==> src/rtl/mcc_defs.sv <==
// Shared definitions for the program_out capture path: default bus geometry
// and the two-state streamer FSM encoding.
package mcc_defs;

  localparam int DATA_BUS_WIDTH = 32;
  localparam int BYTE_WIDTH     = 8;
  localparam int BEATS_PER_WORD = DATA_BUS_WIDTH / BYTE_WIDTH;
  localparam int FIFO_DEPTH     = 4;

  typedef enum logic {
    ST_IDLE = 1'b0,
    ST_SEND = 1'b1
  } state_t;

endpackage

==> src/rtl/pout_fifo.sv <==
// Synchronous first-word-fall-through FIFO: dout always shows the head word
// while empty is low. Pointers carry one extra wrap bit to tell full from empty.
module pout_fifo #(
  parameter int WIDTH = 32,
  parameter int DEPTH = 4
) (
  input  logic                     clock,
  input  logic                     reset,
  input  logic                     push,
  input  logic                     pop,
  input  logic [WIDTH-1:0]         din,
  output logic [WIDTH-1:0]         dout,
  output logic                     full,
  output logic                     empty,
  output logic [$clog2(DEPTH):0]   level
);

  localparam int PTR_W = $clog2(DEPTH);

  logic [WIDTH-1:0] mem [DEPTH];
  logic [PTR_W:0]   wr_ptr_q, wr_ptr_d;
  logic [PTR_W:0]   rd_ptr_q, rd_ptr_d;
  logic             push_ok;
  logic             pop_ok;

  assign empty = (wr_ptr_q == rd_ptr_q);
  assign full  = (wr_ptr_q[PTR_W] != rd_ptr_q[PTR_W]) &&
                 (wr_ptr_q[PTR_W-1:0] == rd_ptr_q[PTR_W-1:0]);
  assign level = wr_ptr_q - rd_ptr_q;
  assign dout  = mem[rd_ptr_q[PTR_W-1:0]];

  // NOTE: every signal written here gets a default first, so no path leaves it unassigned (no latch).
  always_comb begin
    push_ok  = push && !full;
    pop_ok   = pop && !empty;
    wr_ptr_d = wr_ptr_q;
    rd_ptr_d = rd_ptr_q;
    if (push_ok) wr_ptr_d = wr_ptr_q + 1'b1;
    if (pop_ok)  rd_ptr_d = rd_ptr_q + 1'b1;
  end

  // NOTE: state updates use <= so every flop samples pre-edge values, independent of statement order.
  always_ff @(posedge clock) begin
    if (reset) begin
      wr_ptr_q <= '0;
      rd_ptr_q <= '0;
    end else begin
      wr_ptr_q <= wr_ptr_d;
      rd_ptr_q <= rd_ptr_d;
    end
  end

  // NOTE: storage is deliberately not reset; the pointers alone decide what is valid.
  always_ff @(posedge clock) begin
    if (push_ok) mem[wr_ptr_q[PTR_W-1:0]] <= din;
  end

endmodule

==> src/rtl/program_out_streamer.sv <==
// Watches program_out, queues each new value and streams it MSB byte first
// over a valid/ready handshake, flagging words dropped on a full queue.
module program_out_streamer #(
  parameter int DATA_BUS_WIDTH = mcc_defs::DATA_BUS_WIDTH,
  parameter int BYTE_WIDTH     = mcc_defs::BYTE_WIDTH,
  parameter int FIFO_DEPTH     = mcc_defs::FIFO_DEPTH
) (
  input  logic                          clock,
  input  logic                          reset,
  input  logic [DATA_BUS_WIDTH-1:0]     program_out,
  input  logic                          capture_en,
  output logic [BYTE_WIDTH-1:0]         out_data,
  output logic                          out_valid,
  input  logic                          out_ready,
  output logic                          out_first,
  output logic                          overflow,
  output logic [$clog2(FIFO_DEPTH):0]   fifo_level
);

  import mcc_defs::*;

  localparam int BEATS = DATA_BUS_WIDTH / BYTE_WIDTH;
  localparam int BCW   = (BEATS > 1) ? $clog2(BEATS) : 1;
  localparam logic [BCW-1:0] LAST_BEAT = BCW'(BEATS - 1);

  state_t                    state_q, state_d;
  logic [DATA_BUS_WIDTH-1:0] shift_q, shift_d;
  logic [BCW-1:0]            beat_cnt_q, beat_cnt_d;
  logic [DATA_BUS_WIDTH-1:0] last_val_q, last_val_d;
  logic                      primed_q, primed_d;
  logic                      overflow_q, overflow_d;

  logic                      push_req;
  logic                      fifo_push;
  logic                      fifo_pop;
  logic [DATA_BUS_WIDTH-1:0] fifo_dout;
  logic                      fifo_full;
  logic                      fifo_empty;

  pout_fifo #(
    .WIDTH (DATA_BUS_WIDTH),
    .DEPTH (FIFO_DEPTH)
  ) u_fifo (
    .clock (clock),
    .reset (reset),
    .push  (fifo_push),
    .pop   (fifo_pop),
    .din   (program_out),
    .dout  (fifo_dout),
    .full  (fifo_full),
    .empty (fifo_empty),
    .level (fifo_level)
  );

  assign overflow = overflow_q;

  always_comb begin
    state_d    = state_q;
    shift_d    = shift_q;
    beat_cnt_d = beat_cnt_q;
    last_val_d = last_val_q;
    primed_d   = primed_q;
    overflow_d = overflow_q;
    fifo_pop   = 1'b0;
    out_valid  = 1'b0;
    out_first  = 1'b0;
    out_data   = '0;

    // Fullness is judged before any same-cycle pop, so a full queue rejects the word.
    push_req  = capture_en && (!primed_q || (program_out != last_val_q));
    fifo_push = push_req && !fifo_full;
    if (push_req) begin
      last_val_d = program_out;
      primed_d   = 1'b1;
      if (fifo_full) overflow_d = 1'b1;
    end

    case (state_q)
      ST_IDLE: begin
        if (!fifo_empty) begin
          fifo_pop   = 1'b1;
          shift_d    = fifo_dout;
          beat_cnt_d = '0;
          state_d    = ST_SEND;
        end
      end
      ST_SEND: begin
        out_valid = 1'b1;
        out_data  = shift_q[DATA_BUS_WIDTH-1 -: BYTE_WIDTH];
        out_first = (beat_cnt_q == '0);
        if (out_ready) begin
          shift_d    = shift_q << BYTE_WIDTH;
          beat_cnt_d = beat_cnt_q + BCW'(1);
          if (beat_cnt_q == LAST_BEAT) state_d = ST_IDLE;
        end
      end
      default: state_d = ST_IDLE;
    endcase
  end

  always_ff @(posedge clock) begin
    if (reset) begin
      state_q    <= ST_IDLE;
      shift_q    <= '0;
      beat_cnt_q <= '0;
      last_val_q <= '0;
      primed_q   <= 1'b0;
      overflow_q <= 1'b0;
    end else begin
      state_q    <= state_d;
      shift_q    <= shift_d;
      beat_cnt_q <= beat_cnt_d;
      last_val_q <= last_val_d;
      primed_q   <= primed_d;
      overflow_q <= overflow_d;
    end
  end

endmodule

==> config.mk <==
export PLATFORM = asap7
export DESIGN_NAME = program_out_streamer
export DESIGN_NICKNAME = d
export VERILOG_FILES = /design/src/rtl/mcc_defs.sv /design/src/rtl/pout_fifo.sv /design/src/rtl/program_out_streamer.sv
export SDC_FILE = /design/constraint.sdc
export NUM_CORES = 1
export LEC_CHECK = 0
export BUFFER_PORTS_ARGS = -buffer_cell BUFx3_ASAP7_75t_R
export CAP_MARGIN = 20
export CORE_ASPECT_RATIO = 0.6
export CORE_UTILIZATION = 60
export CORNER = WC
export DETAILED_ROUTE_END_ITERATION = 8
export GPL_ROUTABILITY_DRIVEN = 0
export HOLD_SLACK_MARGIN = 2.0
export PLACE_DENSITY = 0.8
export RECOVER_POWER = 25
export SYNTH_ARGS = -nofsm -noshare
export SYNTH_HDL_FRONTEND = slang
export SYNTH_HIERARCHICAL = 1
export SYNTH_MINIMUM_KEEP_SIZE = 0
export SYNTH_SLANG_ARGS = --single-unit
==> constraint.sdc <==
# times in ps, capacitances in fF
create_clock -name clock -period 2150 [get_ports clock]
set_input_delay 107.5 -clock clock [delete_from_list [all_inputs] [get_ports clock]]
set_output_delay 107.5 -clock clock [all_outputs]
set_load 1 [all_outputs]
==> asap7_excerpts/config.mk <==
# Excerpt of asap7/config.mk
# The design's config.mk overrides what is set with ?=.
export DONT_USE_CELLS          = *x1p*_ASAP7* *xp*_ASAP7*
export DONT_USE_CELLS          += SDF* ICG*
export PLACE_DENSITY ?= 0.60
export MIN_ROUTING_LAYER       ?= M2
export MIN_CLK_ROUTING_LAYER   ?= M4
export MAX_ROUTING_LAYER       ?= M7
==> asap7_excerpts/tech.lef <==
# Excerpt of asap7/lef/asap7_tech_1x_201209.lef
LAYER M2
  TYPE ROUTING ;
  DIRECTION HORIZONTAL ;
  WIDTH 0.018 ;
  PITCH 0.045 0.036 ;
END M2
LAYER M3
  TYPE ROUTING ;
  DIRECTION VERTICAL ;
  PITCH 0.036 ;
  WIDTH 0.018 ;
END M3
LAYER M4
  TYPE ROUTING ;
  DIRECTION HORIZONTAL ;
  PITCH 0.048 ;
  WIDTH 0.024 ;
END M4
LAYER M5
  TYPE ROUTING ;
  DIRECTION VERTICAL ;
  PITCH 0.048 ;
  WIDTH 0.024 ;
END M5
LAYER M6
  TYPE ROUTING ;
  DIRECTION HORIZONTAL ;
  PITCH 0.064 ;
  WIDTH 0.032 ;
END M6
LAYER M7
  TYPE ROUTING ;
  DIRECTION VERTICAL ;
  PITCH 0.064 ;
  WIDTH 0.032 ;
  TYPE ROUTING ;
  DIRECTION VERTICAL ;
END M7
# Excerpt of asap7/lef/asap7sc7p5t_28_R_1x_220121a.lef
SITE asap7sc7p5t
  CLASS CORE ;
  SIZE 0.054 BY 0.270 ;
END asap7sc7p5t
==> asap7_excerpts/setRC.tcl <==
# Excerpt of asap7/setRC.tcl
# kohm/um and fF/um, for estimates until the routed wires are extracted.
set_layer_rc -layer M2 -resistance 4.62311E-02 -capacitance 1.84542E-01
set_layer_rc -layer M3 -resistance 3.63251E-02 -capacitance 1.53955E-01
set_layer_rc -layer M4 -resistance 2.03083E-02 -capacitance 1.89434E-01
set_layer_rc -layer M5 -resistance 1.93005E-02 -capacitance 1.71593E-01
set_layer_rc -layer M6 -resistance 1.18619E-02 -capacitance 1.76146E-01
set_layer_rc -layer M7 -resistance 1.25311E-02 -capacitance 1.47030E-01
set_wire_rc -signal -resistance 3.23151E-02 -capacitance 1.73323E-01
set_wire_rc -clock -resistance 5.13971E-02 -capacitance 1.44549E-01
==> asap7_excerpts/cells.lib <==
/* Parts of the Liberty data used for synthesis and timing (excerpt, values as in the source).
   Cells: for some kinds of gate, the type with the most total area after synthesis (run 1). It also
   covers part of the worst setup path after layout (run 1). Some of that path's arcs have their
   delay table, in full. Where several tables fit an arc's edges, the slowest sets its delay; tables
   that set no delay on this path are left out. Units and nominal conditions, the same in each file,
   are given once. Other cells, attributes and tables are omitted. */
/* asap7/lib/NLDM/asap7sc7p5t_AO_RVT_SS_nldm_211120.lib.gz */
library (asap7sc7p5t_AO_RVT_SS_nldm_211120) {
  delay_model : table_lookup;
  capacitive_load_unit (1,ff);
  leakage_power_unit : "1pW";
  time_unit : "1ps";
  voltage_unit : "1V";
  nom_temperature : 100;
  nom_voltage : 0.63;
  operating_conditions (PVT_0P63V_100C) {
    process : 1;
    temperature : 100;
    voltage : 0.63;
  }
  lu_table_template (delay_template_7x7_x1) {
    variable_1 : input_net_transition;
    variable_2 : total_output_net_capacitance;
  }
  cell (AO31x2_ASAP7_75t_R) {
    area : 0.23328;
    pin (Y) {
      direction : output;
      function : "(A1 * A2 * A3) + (B)";
      timing () {
        related_pin : "B";
        timing_sense : positive_unate;
        timing_type : combinational;
        when : "(A1 * A2 * !A3)";
        cell_rise (delay_template_7x7_x1) {
          index_1 ("5, 10, 20, 40, 80, 160, 320");
          index_2 ("1.44, 2.88, 5.76, 11.52, 23.04, 46.08, 92.16");
          values ( \
            "32.569, 38.8215, 49.2631, 68.3032, 105.435, 179.319, 326.829", \
            "34.1176, 40.3156, 50.7801, 69.9132, 106.899, 180.758, 328.294", \
            "37.6238, 43.8042, 54.2497, 73.4291, 110.485, 184.381, 331.945", \
            "44.8212, 51.1757, 61.6108, 80.6663, 117.801, 191.673, 339.224", \
            "57.4569, 63.8249, 74.4954, 93.6704, 130.834, 204.677, 352.239", \
            "76.1887, 83.1524, 94.2046, 113.715, 151.101, 224.921, 372.472", \
            "104.089, 111.996, 124.052, 144.138, 181.321, 255.897, 403.229" \
          );
        }
      }
    }
    pin (A1) {
      direction : input;
      capacitance : 1.02485;
    }
    pin (A2) {
      direction : input;
      capacitance : 0.952211;
    }
    pin (A3) {
      direction : input;
      capacitance : 0.942882;
    }
    pin (B) {
      direction : input;
      capacitance : 0.85922;
    }
  }
}
/* asap7/lib/NLDM/asap7sc7p5t_OA_RVT_SS_nldm_211120.lib.gz */
library (asap7sc7p5t_OA_RVT_SS_nldm_211120) {
  cell (OA211x2_ASAP7_75t_R) {
    area : 0.11664;
    leakage_power () {
      value : 2244.72;
    }
    pin (Y) {
      direction : output;
      function : "(A1 * B * C) + (A2 * B * C)";
    }
    pin (A1) {
      direction : input;
      capacitance : 0.452518;
    }
    pin (A2) {
      direction : input;
      capacitance : 0.481403;
    }
    pin (B) {
      direction : input;
      capacitance : 0.364942;
    }
    pin (C) {
      direction : input;
      capacitance : 0.375156;
    }
  }
}
/* asap7/lib/NLDM/asap7sc7p5t_SEQ_RVT_SS_nldm_220123.lib */
library (asap7sc7p5t_SEQ_RVT_SS_nldm_220123) {
  lu_table_template (delay_template_7x7) {
    variable_1 : input_net_transition;
    variable_2 : total_output_net_capacitance;
  }
  cell (DFFHQNx1_ASAP7_75t_R) {
    area : 0.2916;
    leakage_power () {
      value : 3148.24;
    }
    pin (QN) {
      direction : output;
      function : "IQN";
      timing () {
        related_pin : "CLK";
        timing_sense : non_unate;
        timing_type : rising_edge;
        cell_rise (delay_template_7x7) {
          index_1 ("5, 10, 20, 40, 80, 160, 320");
          index_2 ("0.72, 1.44, 2.88, 5.76, 11.52, 23.04, 46.08");
          values ( \
            "68.8935, 76.5347, 89.0468, 110.158, 148.157, 222.098, 369.315", \
            "70.7005, 78.3365, 90.8545, 111.962, 149.964, 223.905, 371.122", \
            "74.3807, 82.0118, 94.5251, 115.641, 153.635, 227.579, 374.803", \
            "81.1795, 88.81, 101.323, 122.435, 160.434, 234.392, 381.591", \
            "91.51, 99.1698, 111.686, 132.8, 170.79, 244.732, 391.961", \
            "106.218, 113.873, 126.389, 147.51, 185.513, 259.439, 406.666", \
            "126.752, 134.408, 146.944, 168.06, 206.058, 280.033, 427.459" \
          );
        }
      }
    }
    pin (CLK) {
      direction : input;
      capacitance : 0.446638;
    }
    pin (D) {
      direction : input;
      capacitance : 0.524726;
    }
    ff (IQN,IQNN) {
      clocked_on : "CLK";
      next_state : "!D";
    }
  }
}
/* asap7/lib/NLDM/asap7sc7p5t_SIMPLE_RVT_SS_nldm_211120.lib.gz */
library (asap7sc7p5t_SIMPLE_RVT_SS_nldm_211120) {
  lu_table_template (delay_template_7x7_x1) {
    variable_1 : input_net_transition;
    variable_2 : total_output_net_capacitance;
  }
  cell (AND3x1_ASAP7_75t_R) {
    area : 0.08748;
    pin (Y) {
      direction : output;
      function : "(A * B * C)";
      timing () {
        related_pin : "A";
        timing_sense : positive_unate;
        timing_type : combinational;
        cell_rise (delay_template_7x7_x1) {
          index_1 ("5, 10, 20, 40, 80, 160, 320");
          index_2 ("0.72, 1.44, 2.88, 5.76, 11.52, 23.04, 46.08");
          values ( \
            "32.363, 38.2503, 48.4639, 67.4339, 104.471, 178.087, 325.214", \
            "33.5846, 39.4372, 49.68, 68.6199, 105.639, 179.299, 326.463", \
            "36.3848, 42.2546, 52.4902, 71.4648, 108.483, 182.143, 329.266", \
            "42.2451, 48.0964, 58.3239, 77.2968, 114.34, 188.013, 335.146", \
            "51.2541, 57.2655, 67.7861, 86.8712, 123.962, 197.656, 344.785", \
            "64.2065, 70.3738, 81.1003, 100.238, 137.65, 211.459, 358.514", \
            "83.2078, 89.9313, 100.73, 120.083, 157.588, 231.931, 379.383" \
          );
        }
      }
    }
    pin (A) {
      direction : input;
      capacitance : 0.548668;
    }
    pin (B) {
      direction : input;
      capacitance : 0.511133;
    }
    pin (C) {
      direction : input;
      capacitance : 0.510343;
    }
  }
  cell (NAND2x1_ASAP7_75t_R) {
    area : 0.08748;
    leakage_power () {
      value : 1019.9;
    }
    pin (Y) {
      direction : output;
      function : "(!A) + (!B)";
    }
    pin (A) {
      direction : input;
      capacitance : 0.924899;
    }
    pin (B) {
      direction : input;
      capacitance : 0.924444;
    }
  }
}
-- Use of the excerpt's cells after synthesis (run 1)
- cells by type (cell ; count ; area of all instances (µm²)):
    DFFHQNx1 ; 205 ; 59.778
    NAND2x1 ; 123 ; 10.760
    OA211x2 ; 89 ; 10.381
    AO31x2 ; 2 ; 0.467
    AND3x1 ; 4 ; 0.350
    other types (36) ; 746 ; 70.232
    all cells ; 1169 ; 151.967

-- Worst setup path after layout (run 1), arc by arc
Loads are pin plus wire capacitance. Wire resistance can move a delay away from a plain table lookup.
- path kind: reg-to-reg
- clock arrival at the launching flip-flop: 139.8 ps
- arc by arc (cell ; pins ; edges ; wire delay to the input (ps) ; input slew (ps) ; load capacitance (fF) ; cell delay (ps) ; arrival at the output (ps)):
    DFFHQNx1 ; CLK -> QN ; rise -> rise ; 0.0 ; 22.8 ; 27.06 ; 249.2 ; 389.0
    XNOR2x1 ; B -> Y ; rise -> rise ; 0.8 ; 416.6 ; 6.26 ; 104.7 ; 494.4
    AND3x1 ; A -> Y ; rise -> rise ; 1.1 ; 151.7 ; 2.04 ; 73.3 ; 568.8
    NOR2x1 ; A -> Y ; rise -> fall ; 0.3 ; 41.5 ; 2.65 ; 35.1 ; 604.2
    INVx1 ; A -> Y ; fall -> rise ; 0.3 ; 39.0 ; 1.22 ; 24.4 ; 628.9
    AO31x2 ; B -> Y ; rise -> rise ; 0.2 ; 28.3 ; 5.46 ; 56.1 ; 685.2
    BUFx2 ; A -> Y ; rise -> rise ; 0.2 ; 49.3 ; 21.21 ; 99.6 ; 785.0
    OR3x1 ; C -> Y ; rise -> rise ; 6.1 ; 168.4 ; 7.60 ; 97.2 ; 888.3
    BUFx2 ; A -> Y ; rise -> rise ; 0.8 ; 120.5 ; 17.80 ; 103.5 ; 992.6
    AO21x2 ; A2 -> Y ; rise -> rise ; 7.7 ; 144.9 ; 0.57 ; 57.5 ; 1057.8
- data arrival time: 1057.9 ps
- required time: 2266.8 ps
- path slack: 1209.0 ps

==> reports/metrics.yaml, run 1 <==
status:
  status: "complete, but fails checks"
  violations: "max-slew violations"
clock_network:
  cts_resized: 0
  cts_max_path_buffers: 3
  cts_tree: "done"
  postCtsSetupBuffers: 0
  clock_latency_ps: 142
  clock-sinks: 205
  cts.clk_slew.worst_paths_ps: 25
  h-tree-depth: 1
  cts_buffers: 24
  postCtsHoldBufs: 1
  root_buffer: "BUFx4"
synthesis:
  netlist-cell-type-count: 41
  synthesis.instances: 1169
  synth.net_count: 1206
  synth.largest_area_cell: "DFFHQNx1"
  synth_area_leaders: "DFFHQNx1 (39%), NAND2x1 (7.1%), OA211x2 (6.8%), OA21x2 (6.7%), AO21x1 (5.4%)"
  ys_seq_elements: 205
  avgSynthCellArea_um2: 0.130
  ys.flop_type: "DFFHQNx1"
  yosysSeqAreaShare_pct: 39.3
  yosysWarnings: 33
  yosys-top-cells-count: "DFFHQNx1 (205), INVx1 (156), NAND2x1 (123)"
  synth_top_area_share_pct: 39.3
  synthArstFlopShare_pct: 0
  synth.most_common_cell: "DFFHQNx1"
  syn_area_um2: 152
pwr:
  power_frac_seq_pct: 46.3
  swShare_pct: 28.8
  pwr-share-comb_pct: 32.8
  p_clk_share_pct: 20.9
  power_report.internal_total_mw: 0.243
  vdd_drop_max_uv: 815
  p_per_area_nw_per_um2: 2250
  p_leak_nw: 1690
  p_switching_mw: 0.0990
critical_path:
  path_delay_family: "flip-flops"
  end_kind: "register"
  crit_required_ps: 2267
  cp_num_buf_inv: 3
  crit_chain: "XNOR2x1, AND3x1, NOR2x1, INVx1, AO31x2, BUFx2, OR3x1, BUFx2, AO21x2"
  cp_slowest_cell: "DFFHQNx1"
  path_max_fanout: 31
  critPathLaunchType: "register"
  worstPathArrival_ps: 1058
  cpMostUsedCell: "BUFx2"
  slowest_delay_ps: 249
  critPathKind: "reg2reg"
floorplan:
  die_x_um: 22.5
  row_count: 45
  core_area_um2: 249
  die_h_um: 14.3
  start_util_pct: 61.1
  die-area_um2: 323
  io_pins: 50
timing:
  rsz0062_at_grt: "no"
  relSlewSlack_pct: -48.0
  maxSlewViolCount: 118
  fin_crit_sh_pct: 43.8
  fmax_ghz: 1.06
  setup_viol_count_final: 0
  fin_crit_ps: 941
  hold_slack_ps: 11.0
  fin_worst_skew_ps: 10.4
  hold_viol_final: 0
  setup_tns_ps: 0
  max_slew.worst_pin.slew_ps: 474
cells_and_area:
  num_antenna_cells: 0
  area_growth_pct: 0.269
  drive_gt1_share_pct: 34.2
  fin_nets: 1166
drt:
  wl_m3_um: 1390
  drc: 0
  drtPass1Iterations: 4
  post_drt_wl_per_cell_um: 2.45
  routed-wl-m4_um: 333
  via_count: 10097
  drtIter0Drc: 372
  ant_nets: 0
  viasPerCell: 8.17
  wl_um: 3030
  wl_m2_um: 1240
min_path:
  hp-class: "in2reg"
placement:
  post-dp-hpwl_um: 1960
  io_buffer_count: 49
global_route:
  grt_pass1_wl_um: 4700
  grt_use_total_pct: 11.1
  grt_max_degree: 88
  overflow: 0
  grt_pass1_vias: 8995
run:
  max-cap-violations: 0
[logic make-up (layout without fill, tap and decap cells)]
kind of cell               count (synthesis)  in the layout  synth area share [%]
adders and majority gates                  1              1                 0.134
xor gates and xnor gates                  26             26                  2.75
and+or+nand+nor                          267            267                  16.6
AOI/OAI and AO/OA                        379            379                  27.4
buffers and inverters                    291            268                  13.8
DFF                                      205            205                  39.3
[final timing paths]
| path | startpoint | end | slack [ps] | cells past startpoint |
|---|---|---|---|---|
| setup / recovery | u_fifo/wr_ptr_q[0]$_SDFFE_PP0P_ | u_fifo/mem[1][8]$_DFFE_PP_ | 1209 | 9 |
| hold / removal | program_out[14] | u_fifo/mem[0][14]$_DFFE_PP_ | 11 | 2 |
| setup reg to reg | u_fifo/wr_ptr_q[0]$_SDFFE_PP0P_ | u_fifo/mem[1][8]$_DFFE_PP_ | 1209 | 9 |
| hold reg to reg | shift_q[21]$_SDFFE_PP0P_ | shift_q[21]$_SDFFE_PP0P_ | 83 | 1 |
[final cells by class]
class	instances	area, um2
sequential	205	59.8
clock inverter	1	0.117
timing repair buffer	67	5.57
inverter	158	7.00
clock buffer	42	6.01
fill	1309	96.3
multi-input combinational	673	71.2
tap	90	2.62
[metrics by stage]
| step | setup WS [ps] | cell area (um2) | util, % | instances | power (mW) |
|---|---|---|---|---|---|
| finish | 1209 | 152 | 61.3 | 1236 | 0.344 |
| global route | 1174 | 152 | 61.3 | 1236 | 0.354 |
| CTS | 1248 | 153 | 61.4 | 1236 | 0.343 |
| detailed placement | 1190 | 146 | 58.9 | 1192 | 0.274 |
| global placement | 1196 | 146 | 58.9 | 1192 | 0.273 |
| floorplan | 1413 | 152 | - | 1169 | 0.263 |
[flip-flops by register name, indices dropped and copies added (netlist names), named ones only]
register	flops
u_fifo/rd_ptr_q	3
u_fifo/mem	128
shift_q	32
last_val_q	32
primed_q	1
overflow	1
state_q	1
u_fifo/wr_ptr_q	3
beat_cnt_q	2
[routing by layer]
metal / track usage, % / part of all wire, % / up-vias
M3: 20.6 / 46 / 637
M6: 0 / 0 / 0
M7: 0 / 0 / -
M4: 3.21 / 11 / 72
M5: 1.59 / 1.9 / 2
M2: 29.0 / 41 / 5481
M1: - / - / 3905
[cell usage in the layout, fill, tap and decap left out, types with 8 or more instances in the layout]
| master | n |
|---|---|
| DFFHQNx1 | 203 |
| INVx1 | 154 |
| NAND2x1 | 123 |
| OA21x2 | 100 |
| AO21x1 | 94 |
| OA211x2 | 89 |
| AND4x1 | 65 |
| BUFx3 | 42 |
| AO21x2 | 40 |
| OR4x1 | 38 |
| BUFx2 | 31 |
| AOI211x1 | 24 |
| XNOR2x2 | 22 |
| BUFx8 | 22 |
| NOR2x1 | 12 |
| AND2x2 | 12 |
| AO32x1 | 8 |
| BUFx4f | 8 |
[power by group through the flow]
stage          combinational, mW  clock (mW)  sequential (mW)
4_1_cts                    0.112      0.0716            0.159
5_1_grt                    0.119      0.0747            0.161
2_1_floorplan              0.105           0            0.158
3_3_place_gp               0.111           0            0.162
6_report                   0.113      0.0718            0.159
3_5_place_dp               0.112           0            0.162
Power figures use the tool's default switching activity.
==> run 2, diff against run 1 <==
Clock period 2150 ps to 970 ps, I/O delays scaled along.
==> run 2 against run 1 <==
Against the previous run: register-to-register slack lost 1000 ps; critical path type unchanged; clock skew grew 0.51 ps; sequential power grew 120%; sequential share of layout area shrank 1.2 points; combinational power grew 130%; setup slack lost 1000 ps; wire length grew 14%; sequential cell count is the same; via count grew 7.6%; clock-buffer cell count shrank 3; the flow still finishes with violations (max-slew violations); largest cell class unchanged; critical path depth shrank 2; clock power grew 94%.
==> reports/metrics.yaml, run 2 (same netlist as run 1, synthesis figures left out) <==
status:
  status: "complete, but fails checks"
  violations: "max-slew violations"
critical_path:
  worstPathArrival_ps: 906
  path_max_fanout: 26
  crit_required_ps: 1091
  reg2reg_setup_slack_ps: 185
  critPathKind: "reg2reg"
  end_kind: "register"
  critPathLaunchType: "register"
drt:
  post_drt_wl_per_cell_um: 2.62
  drtPass1Iterations: 6
  drc: 0
  viasPerCell: 8.28
  drtIter0Drc: 317
  via_count: 10866
  ant_nets: 0
  wl_um: 3440
floorplan:
  row_count: 45
  die_x_um: 22.5
  die-area_um2: 323
  io_pins: 50
  core_area_um2: 249
  start_util_pct: 61.1
  die_h_um: 14.3
timing:
  fin_crit_sh_pct: 80.9
  hold_slack_ps: 10.4
  setup_tns_ps: 0
  setup_viol_count_final: 0
  fin_worst_skew_ps: 10.9
  relSlewSlack_pct: -53.7
  hold_viol_final: 0
  finalWorstSetupSlack_ps: 185
  maxSlewViolCount: 114
  fmax_ghz: 1.27
  rsz0062_at_grt: "no"
  max_slew.worst_pin.slew_ps: 492
  fin_crit_ps: 785
pwr:
  p_leak_nw: 1750
  p_per_area_nw_per_um2: 4760
  vdd_drop_max_uv: 1650
clock_network:
  cts_max_path_buffers: 3
  h-tree-depth: 1
  cts.clk_slew.worst_paths_ps: 24
  postCtsSetupBuffers: 0
  clock-sinks: 205
  clock_latency_ps: 140
  cts_resized: 0
  cts_buffers: 23
  cts_tree: "done"
  root_buffer: "BUFx4"
global_route:
  overflow: 0
  grt_pass1_vias: 9422
  grt_use_total_pct: 12.6
  grt_pass1_wl_um: 5220
  grt_max_degree: 47
placement:
  place_ws_ps: 226
  post-dp-hpwl_um: 1970
  io_buffer_count: 49
min_path:
  hp-class: "in2reg"
cells_and_area:
  fin_nets: 1245
  multi_input_area_um2: 71.2
  largest_reg_flops: 128
  num_antenna_cells: 0
  layout_common_cells: "DFFHQNx1 (203), INVx1 (154), NAND2x1 (123)"
  drive_gt1_share_pct: 38.3
  fillCellCount: 1242
  final_common_cell: "DFFHQNx1"
  seq_area_um2: 59.8
  area_growth_pct: 3.45
run:
  max-cap-violations: 0
==> run 2: report_power, final <==
group | internal, mW | switching (mW) | total, mW | leakage, nW
clock network | 0.0725 | 0.0666 | 0.139 | 87.9
registers | 0.313 | 0.0381 | 0.352 | 608
logic | 0.140 | 0.116 | 0.257 | 1050
==> run 2: timing repair <==
| item | in CTS | in global routing |
|---|---|---|
| endpoints found under the hold margin | 188 | 6 |
| endpoints found under the setup margin | 0 | 0 |
| hold buffers | 74 | 6 |
==> run 2: area by class of cell <==
class                      instances  area share, %
tap                               90           1.67
timing repair buffer             147           7.30
sequential                       205           38.1
multi-input combinational        673           45.3
inverter                         158           4.45
clock buffer                      39           3.22
==> run 2: layer usage <==
metal  up-vias  global-route usage [%]  routed length [um]
M1        4059                       -                   -
M2        5836                    32.9                1320
M3         891                    22.8                1530
M4          80                    4.13                 519
M5           0                    1.82                  70
M6           0                       0                   0
M7           -                       0                   0
==> run 2: critical path, cell delays in order, from the launching register on <==
cell	delay (ps)
DFFHQNx1	216
XNOR2x1	97
AND3x1	77
INVx1	52
AND2x2	53
AOI21x1	81
BUFx2	122
AOI211x1	60
==> run 2: metrics by stage <==
step	util [%]	instance area (um2)	total power, mW	cells
after floorplan	-	152	0.581	1169
after global placement	58.9	147	0.604	1193
after detailed placement	58.9	147	0.607	1193
after CTS	63.1	157	0.745	1306
after global routing	63.2	157	0.769	1312
final	63.2	157	0.748	1312
==> run 2: worst paths after layout <==
kind                              startpoint                          end  depth (start not counted)
max          u_fifo/wr_ptr_q[0]$_SDFFE_PP0P_     shift_q[21]$_SDFFE_PP0P_                          7
min                          program_out[31]  u_fifo/mem[3][31]$_DFFE_PP_                          4
max reg2reg  u_fifo/wr_ptr_q[0]$_SDFFE_PP0P_     shift_q[21]$_SDFFE_PP0P_                          7
min reg2reg         shift_q[20]$_SDFFE_PP0P_     shift_q[20]$_SDFFE_PP0P_                          1
==> run 3, diff against run 2 <==
Settings changed: ABC_AREA from default to 1.
Clock period 970 ps to 740 ps, I/O delays scaled along.
==> run 3 against run 2 <==
Against the previous run: the flow still finishes with violations (max-slew violations); sequential share of layout area fell by 5.7 points; cell count rose by 19%; critical path depth up 1; design area rose by 17%; combinational power rose by 16%; sequential power is 16% higher; worst hold slack got worse by 7.1 ps; non-clock buffer count up 16; wire length up 4.2%; critical path type unchanged; critical endpoint is now beat_cnt_q[1]$_SDFFE_PP0P_; highest routed layer unchanged.
==> reports/metrics.yaml, run 3 <==
critical_path:
  r2r_cells: 8
  crit_required_ps: 845
  critPathKind: "reg2reg"
  r2r_end: "beat_cnt_q[1]$_SDFFE_PP0P_"
  critPathLaunchType: "register"
  path_max_fanout: 36
  reg2reg_setup_slack_ps: 87
  worstPathArrival_ps: 757
  r2r-start: "u_fifo/wr_ptr_q[0]$_SDFFE_PP0P_"
  end_kind: "register"
  crit_path_start: "u_fifo/wr_ptr_q[0]$_SDFFE_PP0P_"
clock_network:
  clock_latency_ps: 115
  h-tree-depth: 1
  cts_buffers: 13
  cts_max_path_buffers: 3
  cts_tree: "done"
  cts_resized: 0
  cts.clk_slew.worst_paths_ps: 25
  root_buffer: "BUFx8"
  clock-sinks: 205
cells_and_area:
  layout.cells.non_filler: 1562
  num_antenna_cells: 0
  final_common_cell: "NAND2x1"
  drive_gt1_share_pct: 19.8
  area_growth_pct: 6.59
  largest_reg_flops: 128
  fin_nets: 1497
  layout_common_cells: "NAND2x1 (240), DFFHQNx1 (202), INVx1 (188)"
timing:
  hold_viol_final: 0
  maxSlewViolCount: 99
  fmax_ghz: 1.53
  fin_crit_ps: 653
  fin_worst_skew_ps: 10.7
  setup_tns_ps: 0
  finalWorstSetupSlack_ps: 87.4
  relSlewSlack_pct: -113
  rsz0062_at_grt: "no"
  max_slew.worst_pin.slew_ps: 683
  setup_viol_count_final: 0
  hold_slack_ps: 3.26
  fin_crit_sh_pct: 88.2
status:
  violations: "max-slew violations"
  status: "complete, but fails checks"
drt:
  post_drt_wl_per_cell_um: 2.29
  ant_nets: 0
  wl_um: 3580
  drtIter0Drc: 221
  drc: 0
  via_count: 11700
  viasPerCell: 7.49
  drtPass1Iterations: 4
floorplan:
  start_util_pct: 61.1
  die_x_um: 23.9
  io_pins: 50
  die_h_um: 15.2
  row_count: 48
  die-area_um2: 363
  core_area_um2: 283
pwr:
  power_report.internal_total_mw: 0.617
  pwr-share-comb_pct: 32.5
  p_leak_nw: 1930
  power_frac_seq_pct: 44.3
  swShare_pct: 32.6
  total_power_mw: 0.918
  p_per_area_nw_per_um2: 4970
  p_switching_mw: 0.299
  vdd_drop_max_uv: 3990
  p_clk_share_pct: 23.2
global_route:
  grt_pass1_wl_um: 5540
  grt_use_total_pct: 11.9
  grt_max_degree: 65
  overflow: 0
  grt_pass1_vias: 10539
synthesis:
  synth.largest_area_cell: "DFFHQNx1"
  synth.net_count: 1442
  synth.most_common_cell: "NAND2x1"
  synth_top_area_share_pct: 34.5
  synth_area_leaders: "DFFHQNx1 (34%), NAND2x1 (12%), OAI21x1 (11%), NAND3x1 (9.0%), AO21x1 (7.8%)"
  synthesis.instances: 1405
  yosysWarnings: 33
  ys.flop_type: "DFFHQNx1"
  yosysSeqAreaShare_pct: 34.5
  avgSynthCellArea_um2: 0.123
  synthArstFlopShare_pct: 0
  syn_area_um2: 173
  yosys-top-cells-count: "NAND2x1 (239), DFFHQNx1 (205), INVx1 (192)"
  netlist-cell-type-count: 28
  ys_seq_elements: 205
run:
  max-cap-violations: 0
min_path:
  hp-class: "in2reg"
  hold_depth: 4
  min_to: "u_fifo/mem[1][19]$_DFFE_PP_"
  hold_start: "program_out[19]"
placement:
  place_ws_ps: 152
  dpl.cell_count: 1455
  post-dp-hpwl_um: 2240
  io_buffer_count: 49
## run 3: worst max-delay path by stage
stage	cells past startpoint	slack, ps	endpoint
floorplan	13	156	u_fifo/mem[3][22]$_DFFE_PP_
global placement	8	163	beat_cnt_q[1]$_SDFFE_PP0P_
detailed placement	13	152	u_fifo/mem[1][3]$_DFFE_PP_
CTS	13	147	u_fifo/mem[0][4]$_DFFE_PP_
global route	8	67	beat_cnt_q[1]$_SDFFE_PP0P_
finish	8	87	beat_cnt_q[1]$_SDFFE_PP0P_
## run 3: power by group through the flow
stage / Combinational, mW / Clock (mW) / Sequential [mW]
after global routing: 0.314 / 0.220 / 0.410
after floorplan: 0.268 / 0 / 0.406
final: 0.298 / 0.213 / 0.407
after detailed placement: 0.290 / 0 / 0.415
after global placement: 0.286 / 0 / 0.414
after CTS: 0.297 / 0.212 / 0.407
## run 3: through the flow
stage               utilization [%]  cell area (um2)
finish                         65.2              185
global route                   65.2              185
CTS                            65.2              185
detailed placement             61.1              173
global placement               61.1              173
floorplan                         -              173
## run 3: final cells by class
cell class / count / area [um2]
fillers: 1460 / 98.7
repair buffers: 163 / 12.9
multi-input cells: 883 / 94.9
well taps: 96 / 2.80
clock buffers: 19 / 5.25
flip-flops and latches: 205 / 59.8
clock inverters: 2 / 0.394
inverters: 194 / 8.63
## run 3: critical path, cell delays in order (launching register included)
cell and delay (ps):
DFFHQNx1 127, XNOR2x2 74, NAND2x1 46, NOR2x1 53, NOR2x1 70, NOR2x1 43
BUFx2 103, AO32x1 82, AND2x2 31
## run 3: cell families after synthesis
logic type,Yosys count,synth area share (%)
buf+inv,317,10.7
simple gates,479,29.1
xor+xnor,40,3.70
flops,205,34.5
fa+ha+maj,1,0.118
compound gates,363,21.9
## run 3: what timing repair did
item / in CTS / in global routing
setup buffers: 0 / 0
hold buffers: 81 / 5
endpoints found under the hold margin: 171 / 7
## run 3: routing by layer
layer,share of wire (%),global-route usage [%],wire length (um)
M2,43,32.6,1540
M3,43,21.4,1550
M4,12,2.47,443
M5,1.6,1.43,59
M6,0,0,0
M7,0,0,0
